===== config.mk =====
export PLATFORM = asap7
export DESIGN_NAME = seg7_scan_driver
export DESIGN_NICKNAME = d
export VERILOG_FILES = /design/src/rtl/seg7_pkg.sv /design/src/rtl/bcd_dabble_seq.sv /design/src/rtl/seg7_scan_driver.sv
export SDC_FILE = /design/constraint.sdc
export NUM_CORES = 1
export LEC_CHECK = 0
export ABC_AREA = 0
export BUFFER_PORTS_ARGS = -buffer_cell BUFx2_ASAP7_75t_R
export CAP_MARGIN = 25
export CORE_ASPECT_RATIO = 1.2
export CORE_UTILIZATION = 55
export CORNER = TC
export CTS_BUF_LIST = BUFx8_ASAP7_75t_R
export CTS_CLUSTER_DIAMETER = 50
export DETAILED_ROUTE_END_ITERATION = 12
export GPL_ROUTABILITY_DRIVEN = 0
export GPL_TIMING_DRIVEN = 1
export MAX_ROUTING_LAYER = M5
export PLACE_DENSITY = 0.79
export SLEW_MARGIN = 10
export SYNTH_ARGS = -nofsm -noshare
export SYNTH_HDL_FRONTEND = slang
export SYNTH_HIERARCHICAL = 1
export SYNTH_MINIMUM_KEEP_SIZE = 0
export SYNTH_SLANG_ARGS = --single-unit

===== constraint.sdc =====
# times in ps, capacitances in fF
create_clock -name clk -period 275 [get_ports clk]
set_clock_uncertainty 5 [all_clocks]
set_input_delay 13.75 -clock clk [delete_from_list [all_inputs] [get_ports clk]]
set_output_delay 13.75 -clock clk [all_outputs]
set_load 3 [all_outputs]

===== src/rtl/seg7_pkg.sv =====
// rtl/seg7_pkg.sv - segment encodings, digit helpers and converter state type
package seg7_pkg;

  // Active-high segment patterns, bit order {g,f,e,d,c,b,a}
  localparam logic [6:0] SEG_0     = 7'h3F;
  localparam logic [6:0] SEG_1     = 7'h06;
  localparam logic [6:0] SEG_2     = 7'h5B;
  localparam logic [6:0] SEG_3     = 7'h4F;
  localparam logic [6:0] SEG_4     = 7'h66;
  localparam logic [6:0] SEG_5     = 7'h6D;
  localparam logic [6:0] SEG_6     = 7'h7D;
  localparam logic [6:0] SEG_7     = 7'h07;
  localparam logic [6:0] SEG_8     = 7'h7F;
  localparam logic [6:0] SEG_9     = 7'h6F;
  localparam logic [6:0] SEG_BLANK = 7'h00;
  localparam logic [6:0] SEG_DASH  = 7'h40;

  typedef enum logic [1:0] {
    CONV_IDLE,
    CONV_SHIFT,
    CONV_DONE
  } conv_state_e;

  function automatic logic [6:0] nibble_to_seg(input logic [3:0] nib);
    logic [6:0] seg;
    case (nib)
      4'd0:    seg = SEG_0;
      4'd1:    seg = SEG_1;
      4'd2:    seg = SEG_2;
      4'd3:    seg = SEG_3;
      4'd4:    seg = SEG_4;
      4'd5:    seg = SEG_5;
      4'd6:    seg = SEG_6;
      4'd7:    seg = SEG_7;
      4'd8:    seg = SEG_8;
      4'd9:    seg = SEG_9;
      default: seg = SEG_BLANK;
    endcase
    return seg;
  endfunction

  function automatic logic [63:0] pow10(input int n);
    logic [63:0] r;
    r = 64'd1;
    for (int i = 0; i < n; i++) r = r * 64'd10;
    return r;
  endfunction

endpackage


===== src/rtl/bcd_dabble_seq.sv =====
// rtl/bcd_dabble_seq.sv - sequential double-dabble binary to BCD converter
module bcd_dabble_seq
  import seg7_pkg::*;
#(
  parameter int IN_W   = 10,
  parameter int DIGITS = 4
) (
  input  logic                  clk,
  input  logic                  reset,
  input  logic                  start_i,
  input  logic [IN_W-1:0]       value_i,
  output logic                  busy_o,
  output logic                  done_o,
  output logic [4*DIGITS-1:0]   bcd_o,
  output logic                  ovf_o
);

  localparam int          CNT_W     = (IN_W > 1) ? $clog2(IN_W) : 1;
  localparam logic [63:0] OVF_LIMIT = pow10(DIGITS);

  conv_state_e           state_q, state_d;
  logic [IN_W-1:0]       bin_q, bin_d;
  logic [4*DIGITS-1:0]   bcd_q, bcd_d;
  logic [CNT_W-1:0]      cnt_q, cnt_d;
  logic                  ovf_q, ovf_d;

  // Only DIGITS nibbles are kept; overflowed values are shown as dashes anyway
  function automatic logic [4*DIGITS-1:0] dabble_adjust(input logic [4*DIGITS-1:0] b);
    logic [4*DIGITS-1:0] r;
    r = b;
    for (int i = 0; i < DIGITS; i++) begin
      if (b[4*i +: 4] >= 4'd5) r[4*i +: 4] = b[4*i +: 4] + 4'd3;
    end
    return r;
  endfunction

  always_comb begin
    state_d = state_q;
    bin_d   = bin_q;
    bcd_d   = bcd_q;
    cnt_d   = cnt_q;
    ovf_d   = ovf_q;
    case (state_q)
      CONV_IDLE: begin
        if (start_i) begin
          bin_d   = value_i;
          bcd_d   = '0;
          cnt_d   = '0;
          ovf_d   = (64'(value_i) >= OVF_LIMIT);
          state_d = CONV_SHIFT;
        end
      end
      CONV_SHIFT: begin
        {bcd_d, bin_d} = {dabble_adjust(bcd_q), bin_q} << 1;
        cnt_d = cnt_q + 1'b1;
        if (cnt_q == CNT_W'(IN_W - 1)) state_d = CONV_DONE;
      end
      CONV_DONE: state_d = CONV_IDLE;
      default:   state_d = CONV_IDLE;
    endcase
  end

  always_ff @(posedge clk or posedge reset) begin
    if (reset) begin
      state_q <= CONV_IDLE;
      bin_q   <= '0;
      bcd_q   <= '0;
      cnt_q   <= '0;
      ovf_q   <= 1'b0;
    end else begin
      state_q <= state_d;
      bin_q   <= bin_d;
      bcd_q   <= bcd_d;
      cnt_q   <= cnt_d;
      ovf_q   <= ovf_d;
    end
  end

  assign busy_o = (state_q != CONV_IDLE);
  assign done_o = (state_q == CONV_DONE);
  assign bcd_o  = bcd_q;
  assign ovf_o  = ovf_q;

endmodule


===== src/rtl/seg7_scan_driver.sv =====
// rtl/seg7_scan_driver.sv - channel mux, display register, blanking and digit scan
module seg7_scan_driver
  import seg7_pkg::*;
#(
  parameter int DIGITS      = 4,
  parameter int IN_W        = 10,
  parameter int CHANNELS    = 2,
  parameter int REFRESH_DIV = 50000,
  parameter int ACTIVE_LOW  = 1,
  parameter int BLANK_LZ    = 1
) (
  input  logic                                          clk,
  input  logic                                          reset,
  input  logic [CHANNELS*IN_W-1:0]                      data_in,
  input  logic [((CHANNELS > 1) ? $clog2(CHANNELS) : 1)-1:0] sel,
  input  logic [DIGITS-1:0]                             dp_mask,
  output logic                                          busy,
  output logic                                          conv_done,
  output logic                                          ovf,
  output logic [DIGITS-1:0]                             anod,
  output logic [7:0]                                    cat
);

  localparam int IDX_W = (DIGITS > 1) ? $clog2(DIGITS) : 1;
  localparam int PRE_W = $clog2(REFRESH_DIV);
  localparam logic [DIGITS-1:0] ANOD_INV = {DIGITS{ACTIVE_LOW != 0}};
  localparam logic [7:0]        CAT_INV  = {8{ACTIVE_LOW != 0}};

  logic [IN_W-1:0]       chan_val;
  logic                  dab_busy, dab_done, dab_ovf;
  logic [4*DIGITS-1:0]   dab_bcd;
  logic [4*DIGITS-1:0]   disp_q;
  logic                  ovf_q, done_q;
  logic [PRE_W-1:0]      pre_q, pre_d;
  logic [IDX_W-1:0]      idx_q, idx_d;
  logic [DIGITS-1:0]     blank;
  logic                  lead_zero;
  logic [3:0]            cur_nib;
  logic [6:0]            seg_raw;
  logic [DIGITS-1:0]     anod_q;
  logic [7:0]            cat_q;

  // Out-of-range select values fall through to channel 0
  always_comb begin
    chan_val = data_in[IN_W-1:0];
    for (int k = 1; k < CHANNELS; k++) begin
      if (int'(sel) == k) chan_val = data_in[k*IN_W +: IN_W];
    end
  end

  bcd_dabble_seq #(
    .IN_W   (IN_W),
    .DIGITS (DIGITS)
  ) u_dabble (
    .clk     (clk),
    .reset   (reset),
    .start_i (1'b1),
    .value_i (chan_val),
    .busy_o  (dab_busy),
    .done_o  (dab_done),
    .bcd_o   (dab_bcd),
    .ovf_o   (dab_ovf)
  );

  always_ff @(posedge clk or posedge reset) begin
    if (reset) begin
      disp_q <= '0;
      ovf_q  <= 1'b0;
      done_q <= 1'b0;
    end else begin
      done_q <= dab_done;
      if (dab_done) begin
        disp_q <= dab_bcd;
        ovf_q  <= dab_ovf;
      end
    end
  end

  always_comb begin
    pre_d = pre_q + 1'b1;
    idx_d = idx_q;
    if (pre_q == PRE_W'(REFRESH_DIV - 1)) begin
      pre_d = '0;
      idx_d = (idx_q == IDX_W'(DIGITS - 1)) ? '0 : idx_q + 1'b1;
    end
  end

  // A digit is blank when it and every digit above it are zero; digit 0 always shows
  always_comb begin
    lead_zero = 1'b1;
    blank     = '0;
    for (int i = DIGITS - 1; i >= 0; i--) begin
      lead_zero = lead_zero & (disp_q[4*i +: 4] == 4'd0);
      if ((BLANK_LZ != 0) && (i != 0) && lead_zero) blank[i] = 1'b1;
    end
  end

  always_comb begin
    cur_nib = disp_q[4*int'(idx_q) +: 4];
    if (ovf_q)             seg_raw = SEG_DASH;
    else if (blank[idx_q]) seg_raw = SEG_BLANK;
    else                   seg_raw = nibble_to_seg(cur_nib);
  end

  // anod and cat share one register stage so digit and pattern switch together
  always_ff @(posedge clk or posedge reset) begin
    if (reset) begin
      pre_q  <= '0;
      idx_q  <= '0;
      anod_q <= ANOD_INV;
      cat_q  <= CAT_INV;
    end else begin
      pre_q  <= pre_d;
      idx_q  <= idx_d;
      anod_q <= ANOD_INV ^ (DIGITS'(1) << idx_q);
      cat_q  <= CAT_INV ^ {dp_mask[idx_q], seg_raw};
    end
  end

  assign busy      = dab_busy;
  assign conv_done = done_q;
  assign ovf       = ovf_q;
  assign anod      = anod_q;
  assign cat       = cat_q;

endmodule


Word level (Yosys, flattened, before mapping)
Memories as Yosys holds them, arrays and structs flattened.
Cells that the tools add are included.
- add/sub/neg operators: 7
- multiply operators: 0
- div/mod/pow operators: 0
- $lt $le $gt $ge: 5
- equal/unequal tests: 6
- shift-type cells: 2
- mux-type cells: 20
- bitwise gates (word level): 4
- reduce and logical (&&, ||, !) cells: 6
- operators with widths (kind ; number):
    case mux 16 bit (2 select lines) ; 1
    case mux 10 bit (2 select lines) ; 1
    adder 16 x 1 -> 16 bit, second input constant ; 1
    equality test 16 bit, second input constant ; 1
    >= comparator 4 x 3 -> 1 bit, second input constant ; 4
    two-way mux 16 bit ; 1
    variable part select 16 x 5 -> 4 bit ; 1
    adder 4 x 2 -> 4 bit, second input constant ; 3
    zero test 4 bit ; 3
    two-way mux 4 bit ; 3
    two-way mux 10 bit ; 1
    inverter 8 bit ; 1
    case mux 4 bit (2 select lines) ; 1
    two-way mux 7 bit ; 1
    two-way mux 1 bit ; 5
    adder 4 x 1 -> 4 bit, second input constant ; 1
    binary-select mux 1 bit (select 2 bit) ; 2
    equality test 2 bit, second input constant ; 2
    equality test 4 bit, second input constant ; 1
    two-way mux 2 bit ; 2
    inverter 4 bit ; 1
    case mux 2 bit (2 select lines) ; 1
    nonzero test 2 bit ; 2
    left shift 1 x 2 -> 4 bit, first input constant ; 1
    8 further kinds ; 9
- register bits after elaboration: 79
- bits in latches: 0
- memory bits (writable): 0
- memory bits (read-only): 112
- input port bits: 27
- output and inout bits: 15
- memories kept: 1
- memories (name ; depth ; width ; rd ports ; clocked after Yosys merged registers in ; wr ports ; line ; text):
    (no name shown) ; 16 ; 7 ; 1 ; 0 ; 0 ; seg7_pkg.sv:26 ; case (nib)

Logic depth before layout (Yosys ltp)
Gate-level depths: netlist of run 1.
- word-level depth: 8
- mapped depth: 7
- gate-level depth less buffers: 5

By module
The synthesis of run 1 kept the hierarchy.
- by module, submodules not included (module ; instances ; cells an instance ; area each (um2) ; sequential area each (um2)):
    seg7_scan_driver ; 1 ; 257 ; 38.375 ; 18.196
    bcd_dabble_seq ; 1 ; 183 ; 25.661 ; 12.131

Worst setup path before layout of run 1
OpenSTA, ideal clock, no wires.
- path kind: register -> register
- start: reg pre_q[0]
- end: reg pre_q[15]
- arrival: 290.4 ps
- path slack: -39.2 ps
- cell stages (with the launch flop): 7
- buffers on the path: 1
- cell sequence: DFFASRHQNx1 OR5x1 OR5x1 BUFx3 OR3x1 XOR2x2 AND2x2
- word-level cells in the longest chain between the ends: 2
- RTL lines (what ; line ; text):
    start, declared ; seg7_scan_driver.sv:34 ; logic [PRE_W-1:0] pre_q, pre_d;
    start signal, assigned ; seg7_scan_driver.sv:113 ; pre_q <= pre_d;
    adder 16 x 1 -> 16 bit or equality test 16 bit (tied branches) ; seg7_scan_driver.sv:80, seg7_scan_driver.sv:82 ;
    two-way mux 16 bit * ; seg7_scan_driver.sv:82 ; if (pre_q == PRE_W'(REFRESH_DIV - 1)) begin
    net pre_d[15] ; seg7_scan_driver.sv:34 ;
Mark *: on every way through the listed nets, which the timed path passes. The rest lies on a longest branch.
A chain may end at the register's enable or synchronous reset.

Worst setup path in the final report of run 1
Ends and elaborated chain as after synthesis.

==> results of run 1 <==
logic make-up after synthesis:
logic type,Yosys count
simple gates,117
other cells,3
flops,80
compound gates,133
buf+inv,91
xor+xnor,16
flip-flops by register name (all words and copies together), names as in the netlist:
signal            flops
ovf                   1
u_dabble/state_q      2
u_dabble/bcd_o       16
disp_q               16
u_dabble/cnt_q        4
conv_done             1
pre_q                16
anod                  4
idx_q                 2
u_dabble/bin_q       10
cat                   8
per-layer routing:
metal / vias to the layer above / track usage / share of wire
M7: - / - / 0
M1: 1720 / - / -
M4: 28 / 0.0232 / 0.074
M6: 0 / - / 0
M3: 205 / 0.186 / 0.56
M2: 2416 / 0.171 / 0.33
M5: 0 / 0.0254 / 0.028
through the flow:
stage	std cells	TNS, ps	utilization	hold WS, ps
2_1_floorplan	521	-95.0	-	23.2
3_3_place_gp	654	-9.36	0.651	29.3
3_5_place_dp	654	-18.9	0.651	29.8
4_1_cts	676	-18.9	0.673	4.03
5_1_grt	684	-68.6	0.680	2.71
6_report	684	-25.0	0.680	4.08
worst paths after layout:
path                                   start                 to  slack [ps]  depth (start not counted)
max                                 pre_q[0]          pre_q[15]         -14                          5
min                                    reset           idx_q[0]           4                          4
max reg2reg                         pre_q[0]          pre_q[15]         -14                          5
min reg2reg                u_dabble/bin_q[8]  u_dabble/bin_q[8]          52                          1
max in group asynchronous              reset         disp_q[13]         163                          5
min in group clk                  dp_mask[3]             cat[7]           8                          4
power by group through the flow:
stage	Combinational, µW	Sequential (µW)	Clock, µW
2_1_floorplan	613	564	0
3_3_place_gp	667	577	0
3_5_place_dp	677	581	0
4_1_cts	681	573	238
5_1_grt	732	581	249
6_report	697	573	237
layout make-up:
cell class,instances,area (µm²)
fill,602,36.3
sequential,80,30.3
multi-input combinational,266,28.7
timing repair buffer,84,6.94
tie,84,3.67
inverter,69,3.12
tap,86,2.51
clock buffer,9,1.57
clock inverter,6,0.350
repair_timing:
| item | in CTS | in global routing |
|---|---|---|
| setup buffers | 1 | 7 |
| endpoints found under the hold margin | 47 | 0 |
| pin swaps | 4 | 9 |
| cloned | 0 | 1 |
| gates resized for setup | 0 | 5 |
| hold buffers | 6 | 0 |
| endpoints found under the setup margin | 2 | 7 |
cell usage in the layout (no fill, tap or decap), types with 12 or more instances in the layout:
| cell type | synthesis | final |
|---|---|---|
| AND2x2_ASAP7_75t_R | 20 | 20 |
| AO32x1_ASAP7_75t_R | 12 | 12 |
| NAND2x1_ASAP7_75t_R | 33 | 32 |
| OR3x1_ASAP7_75t_R | 16 | 16 |
| BUFx2_ASAP7_75t_R | 15 | 48 |
| AO21x1_ASAP7_75t_R | 40 | 40 |
| INVx1_ASAP7_75t_R | 66 | 66 |
| OA211x2_ASAP7_75t_R | 18 | 18 |
| BUFx3_ASAP7_75t_R | 6 | 31 |
| DFFASRHQNx1_ASAP7_75t_R | 80 | 80 |
| TIEHIx1_ASAP7_75t_R | 2 | 83 |
| OA21x2_ASAP7_75t_R | 25 | 25 |
worst max-delay path: cells and delay by family, from the launching register on:
family        cells  cell delay (ps)
xor+xnor          1               34
flops             1               62
simple gates      4              171
==> impl_metrics.py, run 1 <==
metrics = {
    "worst_setup_path": {
        "timing.critical_path.from_type": "register",
        "worst_ep_arrival_time_ps": 322,
        "worst_path_largest_cell_delay_ps": 62,
        "path_class": "reg2reg",
        "critPathCaptureType": "register",
        "cp.required_ps": 308,
        "crit_path_max_fanout": 4,
        "worstPathCellList": "OR5x1 > OR5x1 > OR3x1 > XOR2x2 > AND2x2",
        "worst_path_most_repeated_cell": "OR5x1_ASAP7_75t_R",
        "crit_path_top_delay_cell": "DFFASRHQNx1_ASAP7_75t_R",
    },
    "sta": {
        "final_critical_path_share_of_the_clock_period": 1.05,
        "postLayoutSetupSlackWorst_ps": -13.9,
        "final-hold-violation-count": 0,
        "tightestPinTransition_ps": 104,
        "slew_headroom": 0.675,
        "setup_viol": 3,
        "maxClockFrequency_mhz": 3460,
        "final_max_slew_viol_count": 0,
        "setup_repair_after_global_routing_missed_its_margin": "true",
        "period_needed_ps": 289,
    },
    "floorplanning": {
        "rows": 43,
        "number_of_top_level_design_ports": 42,
        "die_width_um": 11.9,
        "initial_core_util": 0.564,
        "die_y_um": 13.8,
        "core-area_um2": 113,
        "dieArea_um2": 164,
    },
    "clock_network": {
        "ctsRootBufferMaster": "BUFx8_ASAP7_75t_R",
        "cts_tree": "built",
        "clock_path_buffers": 2,
        "numClockSinks": 80,
        "cts_max_level": 3,
        "clk_pin_slew_worst_paths_ps": 16,
        "clkLatencyLatePin_ps": 54,
        "cts_buffers": 9,
    },
    "power_and_ir_drop": {
        "power_uw": 1510,
        "total_leakage_power_uw": 0.0558,
        "pwr_density_cell_nw_per_um2": 19500,
        "combinationalPowerShare": 0.462,
        "seqPwrFrac": 0.380,
        "p_int_uw": 956,
        "worst_vdd_ir_mv": 7.54,
        "power_switching_share": 0.365,
        "power.net_switching_uw": 550,
        "power_frac_clock": 0.157,
    },
    "hold_path": {
        "worst_hold_path_type": "in2async",
    },
    "global_route": {
        "groute.usage.overall": 0.109,
        "overflow": 0,
        "global_route_wire_length_before_repair_mm": 1.82,
        "grt_pass1_vias": 4215,
        "grt_start_max_net_pins": 36,
    },
    "placement": {
        "dpl_worst_slack_ps": -11.7,
        "numPortBuffers": 41,
        "place_hpwl_um": 794,
        "placed_area_um2": 73.9,
    },
    "synthesis": {
        "largest_cells_by_area_after_synthesis": "DFFASRHQNx1_ASAP7_75t_R 47%, AO21x1_ASAP7_75t_R 5.5%, INVx1_ASAP7_75t_R 4.5%",
        "synth_seq_area_share": 0.474,
        "syn-mean-instance-area_um2": 0.146,
        "synth_compound_gate_area_share": 0.240,
        "post-synth-top-area-fraction": 0.474,
        "dominant_combinational_cell_family_by_area_after_synthesis": "compound AO/OA/AOI/OAI gates",
        "yosys_warnings": 33,
        "ys_async_sr_fraction": 1.00,
        "postSynth.topFlopCell": "DFFASRHQNx1_ASAP7_75t_R",
        "yosys.area_share.simple": 0.166,
        "xor_and_xnor_fraction_of_the_mapped_netlist_area": 0.0403,
        "cell_types_with_the_highest_counts_after_synthesis": "80 x DFFASRHQNx1_ASAP7_75t_R, 66 x INVx1_ASAP7_75t_R, 40 x AO21x1_ASAP7_75t_R",
        "yosysMostFrequentCell": "DFFASRHQNx1_ASAP7_75t_R",
        "mappedNetlistArea_um2": 64.0,
        "syn_inst": 440,
        "yosys.area_share.adder": 0,
        "synth_seq_cells": 80,
        "synth_cell_type_count": 37,
        "synth_area_leader_cell": "DFFASRHQNx1_ASAP7_75t_R",
    },
    "route": {
        "wl_m4_um": 79,
        "via_per_inst": 6.39,
        "initialDrtViolationCount": 128,
        "pre_repair_dr_iteration_count": 4,
        "post-route-drc-count": 0,
        "routed-wl-m3_um": 604,
        "wire_per_inst_um": 1.57,
        "detail_route.wirelength_mm": 1.07,
        "remaining_antenna_violation_count_after_routing": 0,
        "m2_length_um": 359,
        "route.vias.total": 4369,
    },
    "finish": {
        "area_growth_pct": 20.5,
        "num_antenna_cells": 0,
        "post_route_cells_drive_above_1_share": 0.331,
        "post-route-cell-area_um2": 77.2,
        "nNetsFinal": 621,
    },
    "status": {
        "run_status": "complete, but fails checks",
        "failed_checks": "negative setup slack",
    },
    "job": {
        "max_cap_viol_count": 0,
    },
}
Power figures use the tool's default switching activity.
==> run 2: changes to the inputs <==
Settings changed: ABC_AREA 0 to 1, CAP_MARGIN 25 to 20.
==> run 2 against run 1 <==
Net effect:
- the flow now finishes without violations
- critical path depth increased by 4
- sequential share of layout area is 3.7 points lower
- highest routed layer unchanged
- cell area up 10%
- synthesized area increased by 12%
- synthesized cell count increased by 18%
- wire length is 6.0% higher
- clock-buffer cell count up 1
- first-iteration DRC count decreased by 46%
- total power up 5.5%
==> impl_metrics.py, run 2 <==
metrics = {
    "status": {
        "run_status": "complete, no violations",
    },
    "floorplanning": {
        "initial_core_util": 0.559,
        "number_of_top_level_design_ports": 42,
        "rows": 46,
        "die_width_um": 12.4,
        "dieArea_um2": 181,
        "core-area_um2": 129,
        "die_y_um": 14.5,
    },
    "route": {
        "via_per_inst": 5.91,
        "route.vias.total": 4566,
        "routed-wl-m3_um": 658,
        "wire_per_inst_um": 1.47,
        "wl_m4_um": 71,
        "initialDrtViolationCount": 69,
        "remaining_antenna_violation_count_after_routing": 0,
        "detail_route.wirelength_mm": 1.14,
        "post-route-drc-count": 0,
        "m2_length_um": 385,
        "pre_repair_dr_iteration_count": 3,
    },
    "synthesis": {
        "synth_cell_type_count": 35,
        "cell_types_with_the_highest_counts_after_synthesis": "80 x DFFASRHQNx1_ASAP7_75t_R, 67 x NOR2x1_ASAP7_75t_R, 63 x INVx1_ASAP7_75t_R",
        "yosysMostFrequentCell": "DFFASRHQNx1_ASAP7_75t_R",
        "synth_seq_cells": 80,
        "yosys_warnings": 33,
        "synth_seq_area_share": 0.422,
        "post-synth-top-area-fraction": 0.422,
        "largest_cells_by_area_after_synthesis": "DFFASRHQNx1_ASAP7_75t_R 42%, OAI21x1_ASAP7_75t_R 9.9%, NOR2x1_ASAP7_75t_R 8.1%",
        "syn-mean-instance-area_um2": 0.138,
        "syn_inst": 520,
        "synth_area_leader_cell": "DFFASRHQNx1_ASAP7_75t_R",
        "ys_async_sr_fraction": 1.00,
        "mappedNetlistArea_um2": 71.9,
        "postSynth.topFlopCell": "DFFASRHQNx1_ASAP7_75t_R",
    },
    "global_route": {
        "overflow": 0,
        "grt_pass1_vias": 4590,
        "groute.usage.overall": 0.106,
        "grt_start_max_net_pins": 36,
        "global_route_wire_length_before_repair_mm": 1.95,
    },
    "power_and_ir_drop": {
        "power_uw": 1590,
        "p_int_uw": 904,
        "power.net_switching_uw": 685,
        "total_leakage_power_uw": 0.0634,
        "power_frac_clock": 0.161,
        "worst_vdd_ir_mv": 6.85,
        "pwr_density_cell_nw_per_um2": 18700,
        "combinationalPowerShare": 0.490,
        "seqPwrFrac": 0.349,
        "power_switching_share": 0.431,
    },
    "worst_setup_path": {
        "timing.critical_path.from_type": "register",
        "worst_path_largest_cell_delay_ps": 55,
        "crit_path_max_fanout": 6,
        "r2r_end": "cat[4]",
        "worstRegToRegCells": 9,
        "r2r_start": "idx_q[0]",
        "path_class": "reg2reg",
        "critical_path_buf_inv_count": 3,
        "worstPathCellList": "BUFx3 > BUFx3 > BUFx6f > NAND2x2 > AOI21x1 > NOR2x2 > AOI21x1 > NOR2x2 > NAND2x2",
        "critical-path-top-delay-family": "buffers and inverters",
        "worst_ep_arrival_time_ps": 299,
        "crit_path_top_delay_cell": "DFFASRHQNx1_ASAP7_75t_R",
        "critPathCaptureType": "register",
        "cp.required_ps": 307,
        "r2r_setup_slk_ps": 8,
    },
    "placement": {
        "numPortBuffers": 41,
        "placedCellCount": 734,
        "placed_area_um2": 80.8,
        "place_hpwl_um": 869,
        "dpl_worst_slack_ps": -0.800,
    },
    "finish": {
        "num_antenna_cells": 0,
        "most_common_cell_after_layout_fill_and_taps_aside": "TIEHIx1_ASAP7_75t_R",
        "post_route_insts_no_fill": 772,
        "nNetsFinal": 702,
        "mostFrequentLayoutCells": "82 x TIEHIx1_ASAP7_75t_R, 80 x DFFASRHQNx1_ASAP7_75t_R, 64 x NOR2x1_ASAP7_75t_R",
        "post-route-cell-area_um2": 85.1,
        "area_growth_pct": 18.2,
        "post_route_cells_drive_above_1_share": 0.279,
    },
    "sta": {
        "final_critical_path_share_of_the_clock_period": 0.970,
        "setup_repair_after_global_routing_missed_its_margin": "false",
        "postLayoutSetupSlackWorst_ps": 8.33,
        "maxClockFrequency_mhz": 3750,
        "final_max_slew_viol_count": 0,
        "setup_tns_ps": 0,
        "tightestPinTransition_ps": 119,
        "setup_viol": 0,
        "final-hold-violation-count": 0,
        "period_needed_ps": 267,
        "slew_headroom": 0.627,
    },
    "hold_path": {
        "hold_start": "data_in[10]",
        "min_to": "u_dabble/bin_q[0]",
        "worst_hold_path_type": "in2reg",
        "worst_hold_path.num_cells": 5,
    },
    "clock_network": {
        "clk_pin_slew_worst_paths_ps": 17,
        "numClockSinks": 80,
        "clock_path_buffers": 2,
        "cts_tree": "built",
        "clkLatencyLatePin_ps": 54,
        "cts_buffers": 9,
        "ctsRootBufferMaster": "BUFx8_ASAP7_75t_R",
        "cts_max_level": 3,
    },
    "job": {
        "max_cap_viol_count": 0,
    },
}
run 2: cell types whose count changed after synthesis, sizes merged, moves of 14 or more:
cell and change:
NOR2 +65, OAI21 +53, OA21 -20, OR3 -14, OA211 -18, NAND2 +30, AOI21 +18
run 2: worst max path at each step:
stage             start        to  slack, ps  cells past startpoint
6_report       idx_q[0]    cat[4]          8                      9
5_1_grt        pre_q[0]  idx_q[0]        0.7                      6
3_3_place_gp   idx_q[0]    cat[3]          8                      7
4_1_cts        idx_q[0]    cat[3]          1                      7
3_5_place_dp   idx_q[0]    cat[3]       -0.8                      7
2_1_floorplan  idx_q[0]    cat[2]          9                      8
run 2: area by class of cell:
type,instances,area [µm²]
clock buffer,10,1.75
clock inverter,6,0.408
fill,673,43.7
inverter,75,3.62
multi-input combinational,344,36.0
sequential,80,30.3
tap,92,2.68
tie,83,3.63
timing repair buffer,82,6.69
run 2: logic make-up after synthesis:
logic type | after synthesis | synth area share
compound gates | 134 | 0.205
other cells | 3 | 0.00182
simple gates | 194 | 0.256
flops | 80 | 0.422
xor+xnor | 16 | 0.0357
buf+inv | 93 | 0.0801
run 2: routing by layer:
| layer | GRT usage | share of wire | vias up |
|---|---|---|---|
| M6 | - | 0 | 0 |
| M4 | 0.0182 | 0.062 | 19 |
| M1 | - | - | 1861 |
| M2 | 0.163 | 0.34 | 2542 |
| M7 | - | 0 | - |
| M3 | 0.185 | 0.58 | 144 |
| M5 | 0.0245 | 0.019 | 0 |
run 2: timing repair:
action,in CTS,in global routing
setup buffers,0,5
setup endpoints to repair,0,6
endpoints found under the hold margin,61,0
hold buffers,16,0
gates resized for setup,0,9
run 2: power by group through the flow:
| stage | registers [µW] | clock network (µW) | logic (µW) |
|---|---|---|---|
| floorplan | 548 | 0 | 714 |
| global placement | 560 | 0 | 760 |
| detailed placement | 563 | 0 | 777 |
| CTS | 555 | 259 | 782 |
| global route | 562 | 269 | 823 |
| finish | 555 | 256 | 779 |
run 2: tightest hold or removal path, stage by stage:
cell and delay (ps):
BUFx2_ASAP7_75t_R 14, AND2x2_ASAP7_75t_R 18, AO21x1_ASAP7_75t_R 17, INVx1_ASAP7_75t_R 9, OAI22x1_ASAP7_75t_R 9
run 2: metrics by stage:
step	util	hold slack, ps
5_1_grt	0.661	6.31
2_1_floorplan	-	23.6
6_report	0.661	7.58
4_1_cts	0.654	5.82
3_5_place_dp	0.628	37.2
3_3_place_gp	0.628	36.7
==> run 3: changes to the inputs <==
Settings changed: PLACE_DENSITY 0.79 to 0.81, REMOVE_ABC_BUFFERS from default to 1.
==> run 3 against run 2 <==
Net effect:
- first-iteration DRC count is 83% higher
- sequential share of layout area is 0.14 points lower
- via count is 0.55% higher
- global-route usage hardly changed
- core utilization is 0.26 points higher
- non-clock buffer count is 5 higher
- critical endpoint is now cat[2]
- largest power group unchanged
- highest routed layer unchanged
==> impl_metrics.py, run 3 (synthesis gave the netlist of run 2 again) <==
metrics = {
    "finish": {
        "post-route-cell-area_um2": 85.4,
        "area_growth_pct": 18.7,
        "layout.area.seq_um2": 30.3,
        "nNetsFinal": 707,
        "final_core_utilization": 0.663,
        "mostFrequentLayoutCells": "82 x TIEHIx1_ASAP7_75t_R, 80 x DFFASRHQNx1_ASAP7_75t_R, 64 x NOR2x1_ASAP7_75t_R",
        "filler_cell_count": 640,
        "most_common_cell_after_layout_fill_and_taps_aside": "TIEHIx1_ASAP7_75t_R",
        "multi_input_area_um2": 35.9,
        "post_route_cells_drive_above_1_share": 0.280,
        "num_antenna_cells": 0,
    },
    "worst_setup_path": {
        "critPathCaptureType": "register",
        "critical-path-top-delay-family": "simple AND/OR/NAND/NOR gates",
        "worst_path_largest_cell_delay_ps": 79,
        "r2r_setup_slk_ps": 2,
        "critical_path_buf_inv_count": 2,
        "path_class": "reg2reg",
        "timing.critical_path.from_type": "register",
        "worstPathCellList": "BUFx6f > BUFx3 > OAI21x1 > NOR2x1 > NOR2x2 > AOI21x1 > NOR2x2 > NAND2x2",
        "cp.required_ps": 305,
        "worst_ep_arrival_time_ps": 303,
        "r2r_start": "idx_q[0]",
        "crit_path_max_fanout": 6,
        "worst_path_most_repeated_cell": "NOR2x2_ASAP7_75t_R",
        "crit_path_top_delay_cell": "DFFASRHQNx1_ASAP7_75t_R",
        "crit_start": "idx_q[0]",
        "worstRegToRegCells": 8,
        "cp.depth": 8,
    },
    "route": {
        "initialDrtViolationCount": 126,
        "wl_m4_um": 84,
        "remaining_antenna_violation_count_after_routing": 0,
        "detail_route.wirelength_mm": 1.15,
        "routed-wl-m3_um": 660,
        "wire_per_inst_um": 1.48,
        "pre_repair_dr_iteration_count": 4,
        "route.vias.total": 4591,
        "via_per_inst": 5.91,
        "post-route-drc-count": 0,
        "m2_length_um": 385,
    },
    "clock_network": {
        "clock_path_buffers": 2,
        "numClockSinks": 80,
        "clk_pin_slew_worst_paths_ps": 17,
        "cts_buffers": 9,
        "cts_tree": "built",
        "ctsRootBufferMaster": "BUFx8_ASAP7_75t_R",
        "cts_max_level": 3,
        "clkLatencyLatePin_ps": 54,
    },
    "power_and_ir_drop": {
        "pwr_density_cell_nw_per_um2": 18700,
        "total_leakage_power_uw": 0.0641,
        "power_uw": 1590,
        "worst_vdd_ir_mv": 8.01,
    },
    "hold_path": {
        "hold_start": "data_in[10]",
        "worst_hold_path_type": "in2reg",
        "worst_hold_path.num_cells": 5,
    },
    "floorplanning": {
        "core-area_um2": 129,
        "dieArea_um2": 181,
        "die_width_um": 12.4,
        "rows": 46,
        "number_of_top_level_design_ports": 42,
        "initial_core_util": 0.559,
        "die_y_um": 14.5,
    },
    "status": {
        "run_status": "complete, no violations",
    },
    "placement": {
        "placed_area_um2": 80.7,
        "place_hpwl_um": 852,
        "numPortBuffers": 41,
    },
    "sta": {
        "final_max_slew_viol_count": 0,
        "slew_headroom": 0.679,
        "final_critical_path_share_of_the_clock_period": 0.991,
        "setup_viol": 0,
        "period_needed_ps": 273,
        "final-hold-violation-count": 0,
        "tightestPinTransition_ps": 103,
        "setup_repair_after_global_routing_missed_its_margin": "true",
        "maxClockFrequency_mhz": 3670,
    },
    "global_route": {
        "grt_start_max_net_pins": 37,
        "overflow": 0,
        "grt_pass1_vias": 4490,
        "groute.usage.overall": 0.106,
        "global_route_wire_length_before_repair_mm": 1.94,
    },
    "job": {
        "max_cap_viol_count": 0,
    },
}
run 3: cell count changes in the layout (fill, tap and decap cells not counted), sizes merged:
cell  previous run  this run
BUF             92        97
run 3: final cells by class:
type                            count  area share
Multi-Input combinational cell    344       0.420
Sequential cell                    80       0.355
Timing Repair Buffer               87      0.0828
Clock inverter                      6     0.00495
Inverter                           75      0.0423
Tie cell                           83      0.0425
Clock buffer                       10      0.0205
Tap cell                           92      0.0314
run 3: worst register-to-register path: cells and delay by family (launching register included):
family          cells  stage delay, ps
compound gates      2              33
buf+inv             2              51
flops               1              79
simple gates        4              86
run 3: what timing repair did:
item / in CTS / in global routing
endpoints found under the hold margin: 52 / 0
endpoints found under the setup margin: 0 / 7
hold buffers: 16 / 0
resized for setup: 0 / 9
setup buffers: 0 / 10
run 3: path summary, 6_finish.rpt:
| kind | to |
|---|---|
| worst max-delay path | cat[2] |
| worst min-delay path | u_dabble/bin_q[0] |
| worst max register to register | cat[2] |
| worst min register to register | pre_q[0] |
| max in group asynchronous | disp_q[3] |
| min in group asynchronous | u_dabble/bcd_o[15] |
run 3: metal layers:
metal	part of all wire	GRT usage	vias up
M2	0.34	0.162	2546
M7	0	-	-
M6	0	-	0
M4	0.073	0.0256	18
M1	-	-	1871
M3	0.57	0.186	156
M5	0.016	0.0186	0
run 3: power by group:
group	leakage [µW]	internal, µW	switching [µW]
clock	0.00282	131	126
sequential	0.0134	449	108
combinational	0.0479	327	454
total	0.0641	907	687
run 3: metrics by stage:
step	TNS (ps)	hold WS [ps]	cells	worst slack [ps]
finish	0	6.75	777	2.39
global route	-44.4	4.96	777	-8.40
CTS	0	4.91	765	2.23
detailed placement	0	40.4	733	0.231
global placement	0	39.2	733	8.06
floorplan	-1368	23.6	582	-118
